===== src/rtl/cmp_pkg.sv =====
// rtl/cmp_pkg.sv - shared types and defaults for the comparator result tracker
//
// Purpose: tracker state encoding and default parameter values, imported by
// cmp_result_tracker and its sub-blocks.
package cmp_pkg;

  // Tracker states: no accepted sample yet, counting, equal-run locked.
  typedef enum logic [1:0] {
    IDLE  = 2'd0,
    TRACK = 2'd1,
    LOCK  = 2'd2
  } state_t;

  localparam int CW_DEF       = 8;
  localparam int LOCK_RUN_DEF = 4;

endpackage


===== src/rtl/sat_counter.sv =====
// rtl/sat_counter.sv - saturating up-counter with synchronous clear and hold
//
// Purpose: W-bit counter that increments on inc, sticks at 2^W-1, never wraps.
// Ports:
//   clk, rst_n : clock, asynchronous active-low reset
//   clr        : synchronous clear to 0 (highest priority after reset)
//   hold       : freeze the count this cycle
//   inc        : increment by one unless saturated
//   count      : current value
module sat_counter #(
  parameter int W = 8
) (
  input  logic         clk,
  input  logic         rst_n,
  input  logic         clr,
  input  logic         hold,
  input  logic         inc,
  output logic [W-1:0] count
);

  localparam logic [W-1:0] MAX = {W{1'b1}};

  always_ff @(posedge clk or negedge rst_n) begin
    if (!rst_n) begin
      count <= '0;
    end else if (clr) begin
      count <= '0;
    end else if (!hold && inc && (count != MAX)) begin
      count <= count + 1'b1;
    end
  end

endmodule


===== src/rtl/cmp_result_tracker.sv =====
// rtl/cmp_result_tracker.sv - outcome counters and equal-run lock tracker for a magnitude comparator
//
// Purpose: samples the comparator g/l/e flags under in_valid, counts each
// outcome (saturating), tracks the current run of consecutive equal results
// and locks once the run reaches LOCK_RUN. All outputs come from registers.
// Optional feature macro: CMP_CHECK_EN (sticky err on non-one-hot samples).
// Ports:
//   clk, rst_n          : clock, asynchronous active-low reset
//   in_valid, g, l, e   : comparator outcome flags and their strobe
//   clr                 : synchronous clear of counters, state and err
//   cnt_g, cnt_l, cnt_e : accepted sample counts per outcome
//   run_e               : current consecutive-equal run
//   lock, busy, err     : LOCK state, TRACK/LOCK state, sticky illegal flag
module cmp_result_tracker
  import cmp_pkg::*;
#(
  parameter int CW       = CW_DEF,
  parameter int LOCK_RUN = LOCK_RUN_DEF
) (
  input  logic          clk,
  input  logic          rst_n,
  input  logic          in_valid,
  input  logic          g,
  input  logic          l,
  input  logic          e,
  input  logic          clr,
  output logic [CW-1:0] cnt_g,
  output logic [CW-1:0] cnt_l,
  output logic [CW-1:0] cnt_e,
  output logic [CW-1:0] run_e,
  output logic          lock,
  output logic          busy,
  output logic          err
);

  localparam logic [CW:0] LOCK_THR = (CW+1)'(LOCK_RUN);

  state_t state, state_n;

  logic        one_hot;
  logic        acc;
  logic        acc_g, acc_l, acc_e;
  logic [CW:0] run_inc;
  logic        run_reach;

  // Exactly one of the three flags set; clr discards a coincident sample.
  assign one_hot = (g ^ l ^ e) & ~(g & l & e);
  assign acc     = in_valid & one_hot & ~clr;
  assign acc_g   = acc & g;
  assign acc_l   = acc & l;
  assign acc_e   = acc & e;

  // One bit wider so the compare is correct even when run_e is saturated.
  assign run_inc   = {1'b0, run_e} + {{CW{1'b0}}, 1'b1};
  assign run_reach = acc_e && (run_inc >= LOCK_THR);

  sat_counter #(.W(CW)) u_cnt_g (
    .clk(clk), .rst_n(rst_n), .clr(clr), .hold(~in_valid), .inc(acc_g), .count(cnt_g)
  );

  sat_counter #(.W(CW)) u_cnt_l (
    .clk(clk), .rst_n(rst_n), .clr(clr), .hold(~in_valid), .inc(acc_l), .count(cnt_l)
  );

  sat_counter #(.W(CW)) u_cnt_e (
    .clk(clk), .rst_n(rst_n), .clr(clr), .hold(~in_valid), .inc(acc_e), .count(cnt_e)
  );

  // An accepted g or l breaks the equal run.
  sat_counter #(.W(CW)) u_run_e (
    .clk(clk), .rst_n(rst_n), .clr(clr | acc_g | acc_l), .hold(~in_valid), .inc(acc_e),
    .count(run_e)
  );

  always_ff @(posedge clk or negedge rst_n) begin
    if (!rst_n) begin
      state <= IDLE;
    end else begin
      state <= state_n;
    end
  end

  always_comb begin
    state_n = state;
    if (clr) begin
      state_n = IDLE;
    end else if (acc) begin
      case (state)
        IDLE, TRACK: state_n = run_reach ? LOCK : TRACK;
        LOCK:        state_n = acc_e ? LOCK : TRACK;
        default:     state_n = IDLE;
      endcase
    end
  end

  assign lock = (state == LOCK);
  assign busy = (state != IDLE);

`ifdef CMP_CHECK_EN
  logic err_q;

  always_ff @(posedge clk or negedge rst_n) begin
    if (!rst_n) begin
      err_q <= 1'b0;
    end else if (clr) begin
      err_q <= 1'b0;
    end else if (in_valid && !one_hot) begin
      err_q <= 1'b1;
    end
  end

  assign err = err_q;
`else
  assign err = 1'b0;
`endif

endmodule


===== config.mk =====
export PLATFORM = ihp-sg13g2
export DESIGN_NAME = cmp_result_tracker
export DESIGN_NICKNAME = d
export VERILOG_FILES = /design/src/rtl/cmp_pkg.sv /design/src/rtl/sat_counter.sv /design/src/rtl/cmp_result_tracker.sv
export SDC_FILE = /design/constraint.sdc
export NUM_CORES = 1
export LEC_CHECK = 0
export BUFFER_PORTS_ARGS = -buffer_cell sg13g2_buf_4
export CAP_MARGIN = 20
export CORE_ASPECT_RATIO = 1.25
export CORE_MARGIN = 20
export CORE_UTILIZATION = 45
export DETAILED_ROUTE_END_ITERATION = 8
export PLACE_DENSITY = 0.68
export SYNTH_ARGS = -nofsm -noshare
export SYNTH_HDL_FRONTEND = slang
export SYNTH_SLANG_ARGS = --single-unit

===== constraint.sdc =====
create_clock -name clk -period 1.2 [get_ports clk]
set_input_delay 0.24 -clock clk [delete_from_list [all_inputs] [get_ports clk]]
set_output_delay 0.24 -clock clk [all_outputs]
set_load 0.005 [all_outputs]

==> impl_metrics.toml, run 1 <==
[routing]
viasPerCell = 5.949
dr.first_iter.drc_count = 95
wl_metal3_mm = 2.982
vias = 1850
routed.top_layer = "Metal4"
ant_nets = 0
wl_metal2_mm = 4.119
dr.pass1.iters = 4
wl_metal4_um = 102
routedWlPerCell_um = 23.16
drc = 0
wl_mm = 7.203

[yosys]
ys_ff_latch = 34
yosys.area.top_type = "dfrbpq_1"
avgSynthCellArea_um2 = 16.08
synth_cells = 231
synth_seq_area_share_pct = 44.85
ys_types = 34
yosysMostFrequentCell = "dfrbpq_1"
synth_top_area_share_pct = 44.85
ys.flop_type = "dfrbpq_1"
netlist_area_um2 = 3714
ys_top_cells_by_area = "dfrbpq_1 45%, mux2_1 5.9%, a21oi_1 4.4%, and4_1 4.3%, nand3_1 3.2%"
synthesis.nets = 238
ys_warn_count = 1
synthTopCellsByCount = "34 x dfrbpq_1, 18 x a21oi_1, 17 x inv_1"

[setup_path]
endpoint_kind = "flop"
required_ns = 1.31
cp-start-kind = "flop"
critical_path_arrival_ns = 1.19
worst-setup-path-type = "flop to flop"
crit_fanout = 5

[timing]
fin_skew_ns = 0.005842
setup_viol = 0
clock.fmax_mhz = 926.8
fin_crit_ns = 1.079
slew_headroom_pct = 89.13
rsz0062_at_grt = "false"
holdWs_ns = 0.2228
drv_fanout = 0
period_share_pct = 89.91
slew_viol_final = 0
hold_viol = 0
tns_ns = 0
worst_slew_pin_slew_ns = 0.2726

[clocking]
cts_htree_levels = 3
clk_latency_ns = 0.23
postCtsSetupBuffers = 0
ctsResizeCount = 0
cts_buffers = 9
clkSinkCount = 34
root_buffer = "buf_4"
path_clk_slew_ns = 0.04
cts_buffer_depth = 2
postCtsHoldBufs = 0
cts_tree = "done"

[grt]
grt_max_degree = 9
grt_first_pass_wirelength_mm = 11.50
antenna_found_initial = 0
grt_usage_pct = 6.114
grt_pass1_vias = 1861
grt.overflow.total = 0

[outcome]
status = "complete, no violations"

[placement]
dp_hpwl_mm = 5.654
place_congestion = 0.4970
portBuffers = 40

[floorplan]
coreArea_um2 = 7925
placementRows = 26
die_area_um2 = 17170
num_io_pins = 42
taps = 0
dieHeight_um = 141.6
start_util_pct = 46.86
die_x_um = 121.3

[cells_and_area]
nets = 314
antenna_cells = 0
fillers = 439
drive_above_1_share_pct = 19.29
syn2layout_area_growth_pct = 24.43

[job]
max_cap_viol_count = 0

[worst_hold_path]
hold_path.class = "input pin to async pin"

[power_and_ir_drop]
leakagePower_nw = 232.3
power_density_nw_per_um2 = 488.1
ir_drop_v = 0.003561
[worst max-delay path, cell delays in order (launching register included)]
cell and delay [ns]:
dfrbpq_1 0.24, nand4_1 0.18, nor4_2 0.22, buf_1 0.14, and3_1 0.13, nor3_1 0.04
[stage by stage]
step / cell area [µm²] / total power [mW] / cells / worst slack [ns] / util [%]
2_1_floorplan: 3714 / 1.639 / 231 / 0.07606 / -
3_3_place_gp: 4458 / 1.702 / 296 / 0.004738 / 56.25
3_5_place_dp: 4458 / 1.704 / 296 / -0.0001674 / 56.25
4_1_cts: 4621 / 2.275 / 311 / 0.1105 / 58.31
5_1_grt: 4621 / 2.337 / 311 / 0.02447 / 58.31
6_report: 4621 / 2.256 / 311 / 0.1211 / 58.31
[per-layer routing]
metal / vias to the layer above / GRT usage [%]
Metal1: 1012 / -
Metal2: 820 / 16.50
Metal3: 18 / 8.840
Metal4: 0 / 0
Metal5: - / 0
[worst paths after layout]
kind,end,from,depth (start not counted),slack [ns]
min in group clk,state[0],in_valid,3,0.28
setup reg to reg,u_cnt_g.count[4],u_cnt_g.count[1],5,0.12
hold / removal,u_cnt_e.count[7],rst_n,1,0.22
max in group asynchronous,u_cnt_l.count[6],rst_n,2,0.69
hold reg to reg,u_cnt_e.count[3],u_cnt_e.count[3],2,0.33
setup / recovery,u_cnt_g.count[4],u_cnt_g.count[1],5,0.12
[registers in the layout (all words and copies together), names as in the netlist]
name and count:
u_cnt_e.count 8, state 2, u_cnt_l.count 8, u_run_e.count 8, u_cnt_g.count 8
[placed cells by master (no fill, tap or decap), types with 2 or more instances in the layout]
cell type / n
nand3b_1: 2
and3_1: 3
mux2_1: 12
nand2b_1: 6
or4_1: 3
nor4_1: 3
nand3_1: 13
nor4_2: 3
and2_1: 7
a221oi_1: 5
a21o_1: 3
a21oi_1: 18
o21ai_1: 10
dfrbpq_1: 34
buf_4: 49
inv_1: 23
or3_1: 5
nand2_1: 14
nor2b_1: 8
buf_2: 4
nor2_1: 16
xor2_1: 3
nor3_1: 13
nand4_1: 6
buf_1: 29
and4_1: 11
[cells by family after synthesis]
| logic type | count (synthesis) | synth area share, % |
|---|---|---|
| flops | 34 | 44.85 |
| simple gates | 117 | 32.05 |
| compound gates | 37 | 10.11 |
| mux | 12 | 5.862 |
| buf+inv | 26 | 5.374 |
| other cells | 1 | 0.1954 |
| xor+xnor | 4 | 1.563 |
[final cells by class]
type	instances	area, µm²	share of cell area, %
Clock buffer	9	130.6	2.827
Tie cell	1	7.258	0.1570
Clock inverter	6	32.66	0.7067
Multi-Input combinational cell	170	1842	39.85
Sequential cell	34	1666	36.04
Inverter	17	92.53	2.002
Timing Repair Buffer	74	851.0	18.41
[report_power, final]
group          internal [mW]  total (mW)  switching (mW)
clock                  0.289       0.572           0.282
combinational         0.0594       0.133          0.0732
sequential              1.54        1.55         0.00847
total                   1.89        2.26           0.364
Power figures use the tool's default switching activity.
==> inputs of run 2 (changes only) <==
--- a/config.mk
+++ b/config.mk
@@ -5,13 +5,14 @@
 export SDC_FILE = /design/constraint.sdc
 export NUM_CORES = 1
 export LEC_CHECK = 0
+export ABC_AREA = 1
 export BUFFER_PORTS_ARGS = -buffer_cell sg13g2_buf_4
 export CAP_MARGIN = 20
 export CORE_ASPECT_RATIO = 1.25
 export CORE_MARGIN = 20
 export CORE_UTILIZATION = 45
 export DETAILED_ROUTE_END_ITERATION = 8
-export PLACE_DENSITY = 0.68
+export PLACE_DENSITY = 0.69
 export SYNTH_ARGS = -nofsm -noshare
 export SYNTH_HDL_FRONTEND = slang
 export SYNTH_SLANG_ARGS = --single-unit
==> run 2 against run 1 <==
  * Clock power about the same
  * Die area decreased by 5.8%
  * Wire length decreased by 7.1%
  * Maximum frequency decreased by 3.5%
  * Worst setup slack got worse by 0.040 ns
  * Clock-buffer cell count unchanged
  * Worst hold slack improved by 0.0098 ns
  * Area after synthesis decreased by 8.4%
  * Final cell count increased by 2.6%
  * Critical endpoint is now u_cnt_e.count[0]
==> impl_metrics.toml, run 2 <==
[outcome]
status = "complete, no violations"

[clocking]
cts_tree = "done"
cts_htree_levels = 3
cts_buffer_depth = 2
root_buffer = "buf_4"
path_clk_slew_ns = 0.04
clkSinkCount = 34
postCtsHoldBufs = 0
clk_latency_ns = 0.22
cts_buffers = 9

[routing]
viasPerCell = 5.668
dr.first_iter.drc_count = 131
ant_nets = 0
routedWlPerCell_um = 20.98
dr.pass1.iters = 4
vias = 1808
drc = 0
wl_mm = 6.692

[yosys]
yosysMostFrequentCell = "nand2_1"
ys_top_cells_by_area = "dfrbpq_1 49%, nand2_1 10%, nand3_1 6.9%, nand4_1 5.8%, inv_1 3.7%"
synth_seq_area_share_pct = 48.93
ys_ff_latch = 34
synth_top_area_share_pct = 48.93
ys_types = 28
synthesis.nets = 241
synthTopCellsByCount = "49 x nand2_1, 34 x dfrbpq_1, 26 x nand3_1"
netlist_area_um2 = 3404
ys.flop_type = "dfrbpq_1"
yosys.area.top_type = "dfrbpq_1"
avgSynthCellArea_um2 = 14.55
ys_warn_count = 1
synth_cells = 234

[grt]
grt.overflow.total = 0
grt_first_pass_wirelength_mm = 10.71
grt_pass1_vias = 1774
grt_usage_pct = 5.913
antenna_found_initial = 0
grt_max_degree = 9

[timing]
tns_ns = 0
hold_viol = 0
worst_slew_pin_slew_ns = 0.2333
rsz0062_at_grt = "false"
slew_headroom_pct = 90.70
clock.fmax_mhz = 894.1
fin_crit_ns = 1.118
slew_viol_final = 0
fin_skew_ns = 0.006359
period_share_pct = 93.21
drv_fanout = 0
holdWs_ns = 0.2326
setup_viol = 0

[floorplan]
num_io_pins = 42
placementRows = 25
die_x_um = 117.8
taps = 0
dieHeight_um = 137.2
coreArea_um2 = 7303
start_util_pct = 46.61
die_area_um2 = 16160

[cells_and_area]
layout_commonest_cell = "buf_4"
antenna_cells = 0
final_cell_mix = "49 x buf_4, 48 x nand2_1, 34 x buf_1, 34 x dfrbpq_1, 29 x inv_1"
drive_above_1_share_pct = 20.69
syn2layout_area_growth_pct = 28.46
layoutNonFillerInstCount = 319
nets = 322

[power_and_ir_drop]
leakagePower_nw = 203.6
power_density_nw_per_um2 = 506.2
ir_drop_v = 0.003364

[placement]
place_congestion = 0.5095
dp_hpwl_mm = 5.163
placed_cells = 301
portBuffers = 40

[worst_hold_path]
hold_path.class = "input pin to async pin"

[setup_path]
critPathMostFrequentCell = "nand2_1"
crit_fanout = 4
required_ns = 1.30
ff2ff_setup_slack_ns = 0.08
cp-start-kind = "flop"
worstPathCellList = "nand3_1, nor3_2, nand4_1, buf_1, nand2_1, nand2_1, a21oi_1"
endpoint_kind = "flop"
worst-setup-path-type = "flop to flop"
critical_path_arrival_ns = 1.22
slowest_stage = "dfrbpq_1"
slowest_delay_ns = 0.22

[job]
max_cap_viol_count = 0
[run 2: cell count changes after synthesis, sizes merged, moves of 7 or more]
cell   change
a21oi      -8
and2       -7
and4      -11
inv        +8
mux2      -12
nand2     +39
nand3     +13
nand4     +12
[run 2: stage by stage]
stage               area, µm²  worst slack, ns  utilization [%]  total power, mW
global route             4373          0.01038            59.88            2.290
detailed placement       4171          0.01288            57.12            1.660
finish                   4373          0.08151            59.88            2.213
floorplan                3404          0.08557                -            1.604
CTS                      4335          0.04511            59.35            2.233
global placement         4171          0.02153            57.12            1.660
[run 2: where the power goes]
group | total [mW] | switching [mW] | internal [mW]
logic | 0.0973 | 0.0578 | 0.0394
registers | 1.54 | 0.00459 | 1.54
clock network | 0.572 | 0.283 | 0.290
[run 2: final timing paths]
kind	end	depth (start not counted)	start
worst max-delay path	u_cnt_e.count[0]	7	u_cnt_e.count[2]
min in group clk	u_run_e.count[5]	4	clr
worst min register to register	u_run_e.count[3]	2	u_run_e.count[3]
max in group asynchronous	u_cnt_g.count[7]	2	rst_n
worst max register to register	u_cnt_e.count[0]	7	u_cnt_e.count[2]
worst min-delay path	u_cnt_l.count[7]	1	rst_n
[run 2: routing by layer]
| metal | wire (µm) | vias up | part of all wire, % | track usage, % |
|---|---|---|---|---|
| Metal1 | - | 974 | - | - |
| Metal2 | 3774 | 817 | 56 | 15.81 |
| Metal3 | 2822 | 17 | 42 | 8.700 |
| Metal4 | 96 | 0 | 1.4 | 0 |
| Metal5 | 0 | - | 0 | 0 |
[run 2: cell families (layout without fill, tap and decap cells)]
logic type | count (synthesis) | after routing | share of synthesized area (%)
AOI/OAI and AO/OA | 23 | 23 | 6.342
xor gates and xnor gates | 6 | 6 | 2.559
buffers and inverters | 30 | 115 | 5.544
DFF | 34 | 34 | 48.93
other | 1 | 1 | 0.2132
and+or+nand+nor | 140 | 140 | 36.41
[run 2: layout make-up]
class / instances / area [µm²]
clock buffer: 9 / 130.6
clock inverter: 6 / 32.66
fill: 419 / 2930
inverter: 25 / 143.3
multi-input combinational: 169 / 1557
sequential: 34 / 1666
tie: 1 / 7.258
timing repair buffer: 75 / 836.4
[run 2: what timing repair did]
item,in CTS,in global routing
setup endpoints to repair,0,7
gates resized for setup,0,3
setup buffers,0,3
[run 2: critical path: cells and delay by family, from the launching register on]
family / cells / cell delay (ns)
buf+inv: 1 / 0.15
flops: 1 / 0.22
simple gates: 5 / 0.56
compound gates: 1 / 0.06
==> inputs of run 3 (changes only) <==
--- a/config.mk
+++ b/config.mk
@@ -6,13 +6,14 @@
 export NUM_CORES = 1
 export LEC_CHECK = 0
 export ABC_AREA = 1
+export ABC_CLOCK_PERIOD_IN_PS = 1200
 export BUFFER_PORTS_ARGS = -buffer_cell sg13g2_buf_4
 export CAP_MARGIN = 20
 export CORE_ASPECT_RATIO = 1.25
 export CORE_MARGIN = 20
 export CORE_UTILIZATION = 45
 export DETAILED_ROUTE_END_ITERATION = 8
-export PLACE_DENSITY = 0.69
+export PLACE_DENSITY = 0.71
 export SYNTH_ARGS = -nofsm -noshare
 export SYNTH_HDL_FRONTEND = slang
 export SYNTH_SLANG_ARGS = --single-unit
==> run 3 against run 2 <==
  * Sequential share of layout area grew 0.17 points
  * Largest cell class unchanged
  * Die area is the same
  * Largest power group unchanged
  * Register-to-register slack gained 0.02 ns
==> impl_metrics.toml, run 3 (synthesized netlist as in run 2, its figures left out) <==
[grt]
antenna_found_initial = 0
grt_max_degree = 9
grt_pass1_vias = 1819
grt_usage_pct = 5.869
grt.overflow.total = 0
grt_first_pass_wirelength_mm = 10.66

[timing]
rsz0062_at_grt = "true"
clock.fmax_mhz = 913.2
setup_ws_ns = 0.1050
fin_crit_ns = 1.095
slew_viol_final = 0
hold_viol = 0
worst_slew_pin_slew_ns = 0.2424
setup_viol = 0
period_share_pct = 91.25
drv_fanout = 0
slew_headroom_pct = 90.33
fin_skew_ns = 0.002510

[job]
max_cap_viol_count = 0

[cells_and_area]
design_area_um2 = 4353
final_cell_mix = "49 x buf_4, 48 x nand2_1, 34 x dfrbpq_1, 31 x buf_1, 29 x inv_1"
drive_above_1_share_pct = 20.82
fillers = 403
antenna_cells = 0
layout_commonest_cell = "buf_4"
nets = 320
layoutNonFillerInstCount = 317
syn2layout_area_growth_pct = 27.88
fin_util_pct = 59.60

[floorplan]
placementRows = 25
dieHeight_um = 137.2
die_area_um2 = 16160
num_io_pins = 42
taps = 0
coreArea_um2 = 7303
start_util_pct = 46.61
die_x_um = 117.8

[routing]
dr.pass1.iters = 4
drc = 0
routedWlPerCell_um = 20.71
dr.first_iter.drc_count = 124
wl_mm = 6.565
vias = 1752
viasPerCell = 5.527
ant_nets = 0

[setup_path]
crit_fanout = 8
worst-setup-path-type = "flop to flop"
required_ns = 1.31
critical_path_arrival_ns = 1.20
endpoint_kind = "flop"
cp-start-kind = "flop"

[outcome]
status = "complete, no violations"

[clocking]
root_buffer = "buf_4"
cts_htree_levels = 3
cts_buffer_depth = 2
cts_tree = "done"
postCtsHoldBufs = 0
cts_buffers = 9
path_clk_slew_ns = 0.04
clkSinkCount = 34
clk_latency_ns = 0.22

[placement]
place_area_um2 = 4153
place_congestion = 0.5051
portBuffers = 40
dp_hpwl_mm = 5.159
post-place-ws_ns = -0.005781
placed_cells = 298

[worst_hold_path]
hold_path.class = "input pin to async pin"

[power_and_ir_drop]
ir_drop_v = 0.003518
leakagePower_nw = 208.5
power_density_nw_per_um2 = 507.5
-- run 3: what timing repair did --
action                     CTS  global route
resized for setup            0             2
hold endpoints to repair     0             0
setup buffers                0             4
setup endpoints to repair    0            12
-- run 3: per-layer routing --
metal,routed length (µm),vias to the layer above,GRT usage (%)
Metal1,-,977,-
Metal2,3723,747,15.11
Metal3,2753,28,9.075
Metal4,89,0,0
Metal5,0,-,0
-- run 3: worst max-delay path: stages, from the launching register on --
cell and delay (ns):
dfrbpq_1 0.23, nand3_1 0.14, nor3_2 0.14, nand4_1 0.18
nand2_2 0.13, inv_2 0.05, nand2_1 0.04, nand2_1 0.05
-- run 3: final cells by class --
cell class / count / area (µm²) / area share (%)
Sequential cell: 34 / 1666 / 38.27
Multi-Input combinational cell: 169 / 1550 / 35.60
Timing Repair Buffer: 73 / 823.7 / 18.92
Inverter: 25 / 143.3 / 3.293
Clock buffer: 9 / 130.6 / 3.001
Clock inverter: 6 / 32.66 / 0.7503
Tie cell: 1 / 7.258 / 0.1667
-- run 3: path summary, 6_finish.rpt --
| check | cells after the start | start | slack, ns | end |
|---|---|---|---|---|
| worst min register to register | 2 | u_cnt_l.count[4] | 0.32 | u_cnt_l.count[4] |
| min in group clk | 4 | clr | 0.24 | u_cnt_g.count[0] |
| worst max-delay path | 7 | u_cnt_g.count[0] | 0.10 | u_cnt_g.count[4] |
| max in group asynchronous | 3 | rst_n | 0.67 | u_cnt_e.count[4] |
| worst max register to register | 7 | u_cnt_g.count[0] | 0.10 | u_cnt_g.count[4] |
| worst min-delay path | 1 | rst_n | 0.22 | u_cnt_l.count[2] |
-- run 3: power breakdown --
| part | internal, mW | switching [mW] | total [mW] |
|---|---|---|---|
| Sequential | 1.54 | 0.00429 | 1.54 |
| Combinational | 0.0394 | 0.0577 | 0.0972 |
| Clock | 0.289 | 0.279 | 0.568 |
-- run 3: through the flow --
step                setup TNS (ns)  power (mW)  hold slack [ns]
floorplan                        0       1.604           0.2794
global placement                 0       1.658           0.2981
detailed placement       -0.007010       1.659           0.3074
CTS                              0       2.222           0.2220
global route              -0.02028       2.276           0.2108
finish                           0       2.209           0.2248
